$ cat config.mk
export PLATFORM = asap7
export DESIGN_NAME = list_prefetch
export DESIGN_NICKNAME = d
export VERILOG_FILES = /design/src/rtl/list_prefetch.sv
export SDC_FILE = /design/constraint.sdc
export NUM_CORES = 1
export LEC_CHECK = 0
export ABC_AREA = 1
export BUFFER_PORTS_ARGS = -buffer_cell BUFx4_ASAP7_75t_R
export CAP_MARGIN = 15
export CORE_ASPECT_RATIO = 0.6
export CORE_UTILIZATION = 45
export CORNER = TC
export CTS_CLUSTER_DIAMETER = 5
export DETAILED_ROUTE_END_ITERATION = 10
export SYNTH_ARGS = -nofsm -noshare
export SYNTH_HDL_FRONTEND = slang
export SYNTH_SLANG_ARGS = --single-unit
$ cat constraint.sdc
# times in ps, capacitances in fF
create_clock -name clock -period 350 [get_ports clock]
set_clock_uncertainty 20 [all_clocks]
set_input_delay 105 -clock clock [delete_from_list [all_inputs] [get_ports clock]]
set_output_delay 105 -clock clock [all_outputs]
set_load 3 [all_outputs]
$ cat src/rtl/list_prefetch.sv
// list_prefetch: fetches list elements ahead of demand into a small FIFO and serves the consumer from it.
// Define LIST_PREFETCH_COUNT_EN to add the saturating 'delivered' element counter output.
module list_prefetch #(
    parameter int WIDTH = 8,
    parameter int DEPTH = 4,
    parameter int AW    = 2
) (
    input  logic             clock,
    input  logic             ready,
    output logic             src_req,
    input  logic             src_ack,
    input  logic [WIDTH-1:0] src_value,
    input  logic             src_value_valid,
    input  logic             req,
    output logic             ack,
    output logic [WIDTH-1:0] value,
    output logic             value_valid
`ifdef LIST_PREFETCH_COUNT_EN
    ,
    output logic [15:0]      delivered
`endif
);

    typedef enum logic [1:0] {
        IDLE,
        REQ,
        GAP
    } fetch_state_t;

    localparam logic [AW:0]   FULL      = (AW+1)'(DEPTH);
    localparam logic [AW:0]   COUNT_ONE = (AW+1)'(1);
    localparam logic [AW-1:0] PTR_ONE   = AW'(1);

    logic [WIDTH-1:0] mem [DEPTH];
    logic [AW-1:0]    wr_ptr;
    logic [AW-1:0]    rd_ptr;
    logic [AW:0]      count;
    logic             end_seen;
    logic             pending;
    logic             last_req;
    fetch_state_t     state;

    logic push;
    logic pop;
    logic end_ack;
    logic req_edge;

    assign push     = (state == REQ) && src_ack && src_value_valid;
    assign pop      = pending && (count != '0);
    assign end_ack  = pending && (count == '0) && end_seen;
    assign req_edge = req && !last_req;

    // Tracked even in reset so a request held high across reset release is not an edge.
    always_ff @(posedge clock) begin
        last_req <= req;
    end

    always_ff @(posedge clock) begin
        if (ready && push) begin
            mem[wr_ptr] <= src_value;
        end
    end

    // Only one upstream request in flight; issuing only when count<DEPTH reserves its slot.
    always_ff @(posedge clock) begin
        if (!ready) begin
            state    <= IDLE;
            src_req  <= 1'b0;
            end_seen <= 1'b0;
            wr_ptr   <= '0;
        end else begin
            case (state)
                IDLE: begin
                    if (!end_seen && (count < FULL)) begin
                        state   <= REQ;
                        src_req <= 1'b1;
                    end
                end
                REQ: begin
                    if (src_ack) begin
                        state   <= GAP;
                        src_req <= 1'b0;
                        if (src_value_valid) begin
                            wr_ptr <= wr_ptr + PTR_ONE;
                        end else begin
                            end_seen <= 1'b1;
                        end
                    end
                end
                GAP: begin
                    state <= IDLE;
                end
                default: begin
                    state   <= IDLE;
                    src_req <= 1'b0;
                end
            endcase
        end
    end

    always_ff @(posedge clock) begin
        if (!ready) begin
            count       <= '0;
            rd_ptr      <= '0;
            pending     <= 1'b0;
            ack         <= 1'b0;
            value       <= '0;
            value_valid <= 1'b0;
        end else begin
            ack <= pop || end_ack;
            if (pop) begin
                value       <= mem[rd_ptr];
                value_valid <= 1'b1;
                rd_ptr      <= rd_ptr + PTR_ONE;
            end else if (end_ack) begin
                value_valid <= 1'b0;
            end
            // A new edge while a request is still pending is merged into it.
            if (pending) begin
                pending <= !(pop || end_ack);
            end else begin
                pending <= req_edge;
            end
            case ({push, pop})
                2'b10:   count <= count + COUNT_ONE;
                2'b01:   count <= count - COUNT_ONE;
                default: count <= count;
            endcase
        end
    end

`ifdef LIST_PREFETCH_COUNT_EN
    always_ff @(posedge clock) begin
        if (!ready) begin
            delivered <= '0;
        end else if (pop && (delivered != 16'hFFFF)) begin
            delivered <= delivered + 16'd1;
        end
    end
`endif

endmodule

# After elaboration in Yosys (flattened, before gate mapping)
# Memories as Yosys holds them, arrays and structs flattened. A register that Yosys moved wholly into a read port is not among the register bits.
# Index checks and enable logic that the tools add are counted.
# word_totals
wordCells	58
reg_bits	15
ramBits	32
n_memories	1
output_inout_bits	11
# mem_list
memory	words	word_bits	rd	rd_ports_with_merged_regs	write_ports	line_no	rtl
mem	4	8	1	1	1	34	logic [WIDTH-1:0] mem [DEPTH];
# classes
eq_ne	6
n_addsub	4
n_mux	12
bitwise_logic	2
n_lt_le_gt_ge	1
reduce_logical	22
# op_table
op	n
3-bit AND reduction	3
1-bit logical AND	8
1-bit 2-to-1 mux	7
3-bit case mux with 2 select lines	1
2-bit by 1-bit adder with 2-bit output (second input constant)	2
2-bit by 1-bit == test with 1-bit output (second input constant)	2
2-bit == test (second input constant)	2
1-bit zero test	4
2-bit 2-to-1 mux	2
2-bit inequality test (second input constant)	2
2-bit case mux with 2 select lines	1
2-bit nonzero test	2
3-bit by 1-bit adder with 3-bit output (second input constant)	1
3-bit zero test	1
3-bit < comparator (second input constant)	1
1-bit case mux with 3 select lines	1
3-bit nonzero test	1
3-bit by 1-bit subtractor with 3-bit output (second input constant)	1
2-bit zero test	1
1-bit NOT	2
2-bit AND reduction	1
1-bit logical OR	1

# Depth between registers and ports, before layout
# Gate-level depths: netlist (run 1).
# logic_depth
ltp_word	6
depth_mapped	8
ltp_nobuf	7

# Worst setup path after synthesis (run 1)
# Ideal clock, no wire load.
# synth_timing
path_type	input port to flip-flop
startpoint	in src_ack
endpoint	mem mem[1][0]
arrival_ps	253.3
cell_stages	7
setup_slack_ps	56.4
setup_time_ps	20.2
n_path_buf	1
cell_sequence	NAND3x2 > NOR2x2 > NAND2x2 > NOR2x2 > BUFx6f > AO21x2 > NAND2x2
# synth_between
elab_chain_cells	5
# synth_lines
item	line_no	rtl
start, declared	11	input logic src_ack,
1-bit logical AND (2 in series)	48	assign push = (state == REQ) && src_ack && src_value_valid;
1-bit logical AND	59	if (ready && push) begin
1-bit 2-to-1 mux	59	
1-bit 2-to-1 mux (not written as such)	60	mem[wr_ptr] <= src_value;
end, declared	34	
# No other way between the ends.

# Final worst setup path (run 1)
# layout_timing
startpoint	reg count[0]
endpoint	reg value[0] (read register of mem)
# layout_between
elab_chain_cells	2
# layout_lines
item	line_no	rtl
start, declared	37	logic [AW:0] count;
start signal, assigned	125	2'b10: count <= count + COUNT_ONE;
start signal, assigned	126	2'b01: count <= count - COUNT_ONE;
start signal, assigned	127	default: count <= count;
3-bit nonzero test	49	assign pop = pending && (count != '0);
1-bit logical AND	49	
end, declared	16	output logic [WIDTH-1:0] value,
# No other way between the ends.
# A chain may end at the register's enable or synchronous reset.

==> flow_summary.yaml, run 1 <==
die:
  dieArea_um2: 132
  rows: 26
  dieHeight_um: 9.29
  ios: 24
  initial_utilization: 0.470
  dieWidth_um: 14.2
  coreArea_um2: 84.9
placement:
  gp_congestion: 0.527
  pre_cts_ws_ps: 29.0
  portBuffers: 23
  dpl.cell_count: 377
  dp_hpwl_um: 495
layout:
  instances_no_fill: 385
  nNetsFinal: 345
  n_antenna_cell: 0
  area_growth_pct: 9.54
  drive_gt1_frac: 0.336
synthesis:
  ys_warn_count: 1
  syn_nets: 327
  synth_area_um2: 39.9
  synth_ff_type: "DFFHQNx1"
  synth_cell_types: 26
  synthArstFlopShare: 0
  synth_seq_cells: 55
  synthCells: 314
  synth.avg_cell_area_um2: 0.127
  seq_area_frac_synth: 0.402
timing:
  finalSetupTns_ps: 0
  worst_slew_pin_slew_ps: 114
  relSlewSlack: 0.645
  hold_viol: 0
  fin_crit_ps: 302
  whs_ps: 31.2
  setup_ws_ps: 47.7
  drv_slew: 0
  fmax_mhz: 3310
  rsz0062_at_grt: "false"
  finalSetupViolations: 0
  fin_crit_sh: 0.864
route:
  routed_wl_um: 670
  postRouteAntennaNets: 0
  viasPerCell: 6.42
  via_count: 2470
  firstDrtPassIters: 3
  wl_per_cell_um: 1.74
  first_iter_violations: 70
  wl_m4_um: 33
  wl_m2_um: 349
  drc: 0
  m3_length_um: 269
worst_setup_path:
  r2r-start: "count[0]$_SDFFE_PN0P_"
  crit_arrival_ps: 329
  required_ps: 376
  worstSetupStartpoint: "count[0]$_SDFFE_PN0P_"
  end_kind: "flop"
  startpoint_type: "flop"
  setup.worst_path.class: "flop to flop"
  path_max_fanout: 14
  rr_worst_depth: 6
cts:
  h-tree-depth: 2
  ctsLongestPathBuffers: 2
  clock_latency_ps: 60
  cts_setup_buffers: 0
  clock-sinks: 55
  cts_tree: "built"
  holdBufCountCts: 0
  cts-buffers-inserted: 5
  cts_resized: 0
  cts_root_buf: "BUFx4"
  clk_pin_slew_worst_paths_ps: 29
power:
  ir_drop_mv: 2.26
  p_leak_uw: 0.0409
  p_per_area_nw_per_um2: 10100
global_routing:
  grt_max_degree: 35
  grt_pass1_vias: 2302
  grt.overflow.total: 0
  grt_pass1_wl_um: 1110
  grtUsageTotal: 0.0669
outcome:
  status: "completed"
min_path:
  hold_path_depth: 1
  hold_path.class: "input port to flop"
  min-delay-start: "req"
job:
  cap_viol_max_count: 0
-- Yosys cell counts (5+ instances only) --
library cell | count | area [um2]
AND2x2 | 5 | 0.437
AND3x1 | 6 | 0.525
AO21x1 | 15 | 1.31
AO21x2 | 11 | 1.12
AOI21x1 | 12 | 1.40
BUFx2 | 14 | 1.02
DFFHQNx1 | 55 | 16.0
INVx1 | 47 | 2.06
NAND2x1 | 39 | 3.41
NAND2x2 | 13 | 1.90
NOR2x1 | 15 | 1.31
OA21x2 | 28 | 2.86
OA22x2 | 8 | 1.17
OR3x1 | 10 | 0.875
OR4x1 | 16 | 1.63
-- metrics by stage --
step	power, uW	util	instance area, um2
6_report	441	0.515	43.7
5_1_grt	454	0.515	43.7
4_1_cts	443	0.515	43.7
3_5_place_dp	345	0.504	42.8
3_3_place_gp	344	0.504	42.8
2_1_floorplan	328	-	39.9
-- layer usage --
metal  vias to the layer above  track usage  part of all wire
M6                           0            0                 0
M5                           0       0.0189             0.027
M7                           -            0                 0
M2                        1325        0.182              0.52
M3                          75        0.106              0.40
M4                          23       0.0232             0.049
M1                        1047            -                 -
-- worst max-delay path, stage by stage (launching register included) --
cell      delay [ps]
DFFHQNx1          75
NAND2x1           30
OAI21x1           15
INVx1             56
NAND2x1           44
OA22x2            35
AOI21x1           12
-- flip-flops by register name (all words and copies together), names as in the netlist --
| register | flops |
|---|---|
| mem | 32 |
| src_req | 1 |
| rd_ptr | 2 |
| wr_ptr | 2 |
| state | 2 |
| value | 8 |
| count | 3 |
| ack | 1 |
| end_seen | 1 |
| last_req | 1 |
| value_valid | 1 |
| pending | 1 |
-- path summary, 6_finish.rpt --
kind / end / slack, ps
setup / recovery: value[0]$_SDFFE_PN0P_ / 48
hold reg to reg: mem[3][2]$_DFFE_PP_ / 44
hold / removal: last_req$_DFF_P_ / 31
setup reg to reg: value[0]$_SDFFE_PN0P_ / 48
-- cell usage in the layout (no fill, tap or decap) --
cell type	Yosys	routed
NAND2x1	39	39
BUFx4	0	28
AND3x1	6	6
OA22x2	8	8
NAND3x1	2	2
AO21x2	11	11
XOR2x2	1	1
NAND3x2	2	2
OR2x2	1	1
NAND2x2	13	13
OR4x1	16	16
AO22x1	1	1
BUFx10	0	1
OAI21x1	3	3
INVx3	0	1
AO21x1	15	15
OR3x1	10	10
BUFx3	2	6
OA21x2	28	28
AOI21x1	12	12
INVx2	1	1
BUFx4f	0	1
NOR2x2	4	4
INVx1	47	47
NOR2x1	15	15
INVx4	1	1
DFFHQNx1	55	55
AND2x2	5	5
-- power breakdown --
part / total, uW / switching, uW / leakage (uW) / internal [uW]
clock: 105 / 60.3 / 0.00112 / 44.5
combinational: 106 / 52.1 / 0.0278 / 53.7
sequential: 230 / 10.8 / 0.0121 / 219
total: 441 / 123 / 0.0409 / 318
-- cell families (layout without fill, tap and decap cells) --
family                 count (synthesis)  after routing  synth area share
AND/OR/NAND/NOR                      113            113             0.292
AO/OA/AOI/OAI                         78             78             0.209
buffers and inverters                 67             86            0.0925
flip-flops                            55             55             0.402
XOR/XNOR                               1              1           0.00402
-- cell type report --
| type | instances | area (um2) |
|---|---|---|
| fillers | 444 | 41.2 |
| multi-input cells | 192 | 20.2 |
| flip-flops and latches | 55 | 16.0 |
| repair buffers | 29 | 2.87 |
| inverters | 49 | 2.20 |
| well taps | 52 | 1.52 |
| clock buffers | 7 | 0.831 |
| clock inverters | 1 | 0.0729 |
Power figures use the tool's default switching activity.
==> run 2: changes to the inputs <==
Settings changed: ABC_AREA 1 to unset.
==> run 2 against run 1 <==
Register-to-register slack better by 7 ps. Core utilization up 0.30 points. Routed wire length down 10%. Synthesized area down 5.4%. Global-route usage down 0.44 points. Synthesized cell count down 7.0%. Sequential power down 3%. Via count down 3.1%. First-iteration DRC count down 34%.
==> flow_summary.yaml, run 2 <==
cts:
  clock_latency_ps: 59
  cts-buffers-inserted: 5
  clk_pin_slew_worst_paths_ps: 30
  cts_tree: "built"
  cts_resized: 0
  h-tree-depth: 2
  cts_root_buf: "BUFx4"
  ctsLongestPathBuffers: 2
  cts_setup_buffers: 0
  holdBufCountCts: 0
  clock-sinks: 55
placement:
  gp_congestion: 0.518
  dpl_cell_area_um2: 40.1
  portBuffers: 23
  dp_hpwl_um: 434
  dpl.cell_count: 355
die:
  ios: 24
  dieHeight_um: 9.09
  dieWidth_um: 13.8
  dieArea_um2: 126
  rows: 25
  initial_utilization: 0.475
  coreArea_um2: 79.5
worst_setup_path:
  crit_family: "simple AND/OR/NAND/NOR gates"
  r2r-start: "count[0]$_SDFFE_PN0P_"
  path_max_fanout: 18
  setup.worst_path.class: "flop to flop"
  startpoint_type: "flop"
  crit_arrival_ps: 323
  path_cells: "AND2x2 -> AO21x1 -> BUFx3 -> NAND2x1 -> AND3x1"
  end_kind: "flop"
  worstSetupStartpoint: "count[0]$_SDFFE_PN0P_"
  cp_slowest_cell: "AO21x1"
  cpPeakStageDelay_ps: 72
  required_ps: 378
  crit_buf_inv: 1
route:
  via_count: 2393
  drc: 0
  viasPerCell: 6.61
  routed_wl_um: 601
  postRouteAntennaNets: 0
  wl_per_cell_um: 1.66
  first_iter_violations: 46
  firstDrtPassIters: 3
layout:
  instances_no_fill: 362
  n_antenna_cell: 0
  utilization: 0.518
  drive_gt1_frac: 0.346
  largest_reg_flops: 32
  nNetsFinal: 325
  final_cell_mix: "60 x NAND2x1, 55 x DFFHQNx1, 38 x INVx1"
  area_growth_pct: 8.96
  fillCellCount: 425
  reg_top3: "mem (32), value (8), count (3)"
  regMostFlops: "mem"
  mostFrequentLayoutCell: "NAND2x1"
  fin_area_um2: 41.1
global_routing:
  grt_pass1_vias: 2121
  grt_pass1_wl_um: 985
  grt_max_degree: 25
  grtUsageTotal: 0.0625
  grt.overflow.total: 0
timing:
  rsz0062_at_grt: "false"
  finalSetupTns_ps: 0
  fmax_mhz: 3390
  finalSetupViolations: 0
  drv_slew: 0
  hold_viol: 0
  worst_slew_pin_slew_ps: 153
  fin_crit_sh: 0.843
  fin_crit_ps: 295
  relSlewSlack: 0.522
synthesis:
  seq_area_frac_synth: 0.425
  synthArstFlopShare: 0
  synthCells: 292
  yosys.area.top_type_share: 0.425
  yosys-top-cells-area: "DFFHQNx1 42%, NAND2x1 14%, OA21x2 9.7%"
  synth.most_common_cell: "NAND2x1"
  yosys-top-cells-count: "60 x NAND2x1, 55 x DFFHQNx1, 38 x INVx1, 36 x OA21x2, 18 x OA211x2"
  synth_seq_cells: 55
  yosys.area.top_type: "DFFHQNx1"
  syn_nets: 305
  synth_area_um2: 37.7
  synth_ff_type: "DFFHQNx1"
  synth.avg_cell_area_um2: 0.129
  synth_cell_types: 27
  ys_warn_count: 1
job:
  cap_viol_max_count: 0
min_path:
  hold_path.class: "input port to flop"
  min-delay-start: "req"
power:
  power.total_uw: 406
  ir_drop_mv: 3.62
  p_leak_uw: 0.0402
  p_per_area_nw_per_um2: 9880
outcome:
  status: "completed"
run 2: cell types whose count changed after synthesis, sizes merged, moves of 8 or more:
cell   delta
NAND2     +8
OA211    +18
INV      -10
AO21     -22
OA21      +8
AOI21    -11
OR4      -11
NOR2     -16
OA22      -8
run 2: power breakdown:
part / internal, uW / switching (uW) / total, uW
Clock: 55.7 / 59.4 / 115
Combinational: 41.6 / 27.4 / 69.0
Sequential: 210 / 12.5 / 222
Total: 307 / 99.2 / 406
run 2: area by class of cell:
cell class | instances | area [um2] | share of cell area
inverters | 39 | 1.72 | 0.0418
clock buffers | 6 | 0.948 | 0.0230
multi-input cells | 176 | 17.5 | 0.425
clock inverters | 1 | 0.0729 | 0.00177
well taps | 50 | 1.46 | 0.0354
flip-flops and latches | 55 | 16.0 | 0.390
repair buffers | 35 | 3.40 | 0.0826
run 2: kinds of logic (layout without fill, tap and decap cells):
family                 after synthesis  in the layout  share of synthesized area
AO/OA/AOI/OAI                       63             63                      0.181
XOR/XNOR                             3              3                     0.0127
buffers and inverters               61             81                      0.112
flip-flops                          55             55                      0.425
AND/OR/NAND/NOR                    110            110                      0.270
run 2: metrics by stage:
step,worst slack (ps),hold WS (ps)
after floorplan,51.4,43.7
after global placement,41.0,45.6
after detailed placement,38.1,45.4
after CTS,53.0,29.5
after global routing,41.8,27.0
final,54.9,30.8
run 2: metal layers:
metal / part of all wire / track usage / wire, um
M2: 0.48 / 0.157 / 287
M3: 0.41 / 0.105 / 245
M4: 0.083 / 0.0229 / 50
M5: 0.028 / 0.0201 / 17
M6: 0 / 0 / 0
M7: 0 / 0 / 0
run 2: final timing paths:
kind | endpoint | slack, ps | depth (start not counted)
setup / recovery | value[7]$_SDFFE_PN0P_ | 55 | 5
hold / removal | last_req$_DFF_P_ | 31 | 1
setup reg to reg | value[7]$_SDFFE_PN0P_ | 55 | 5
hold reg to reg | mem[1][4]$_DFFE_PP_ | 44 | 2
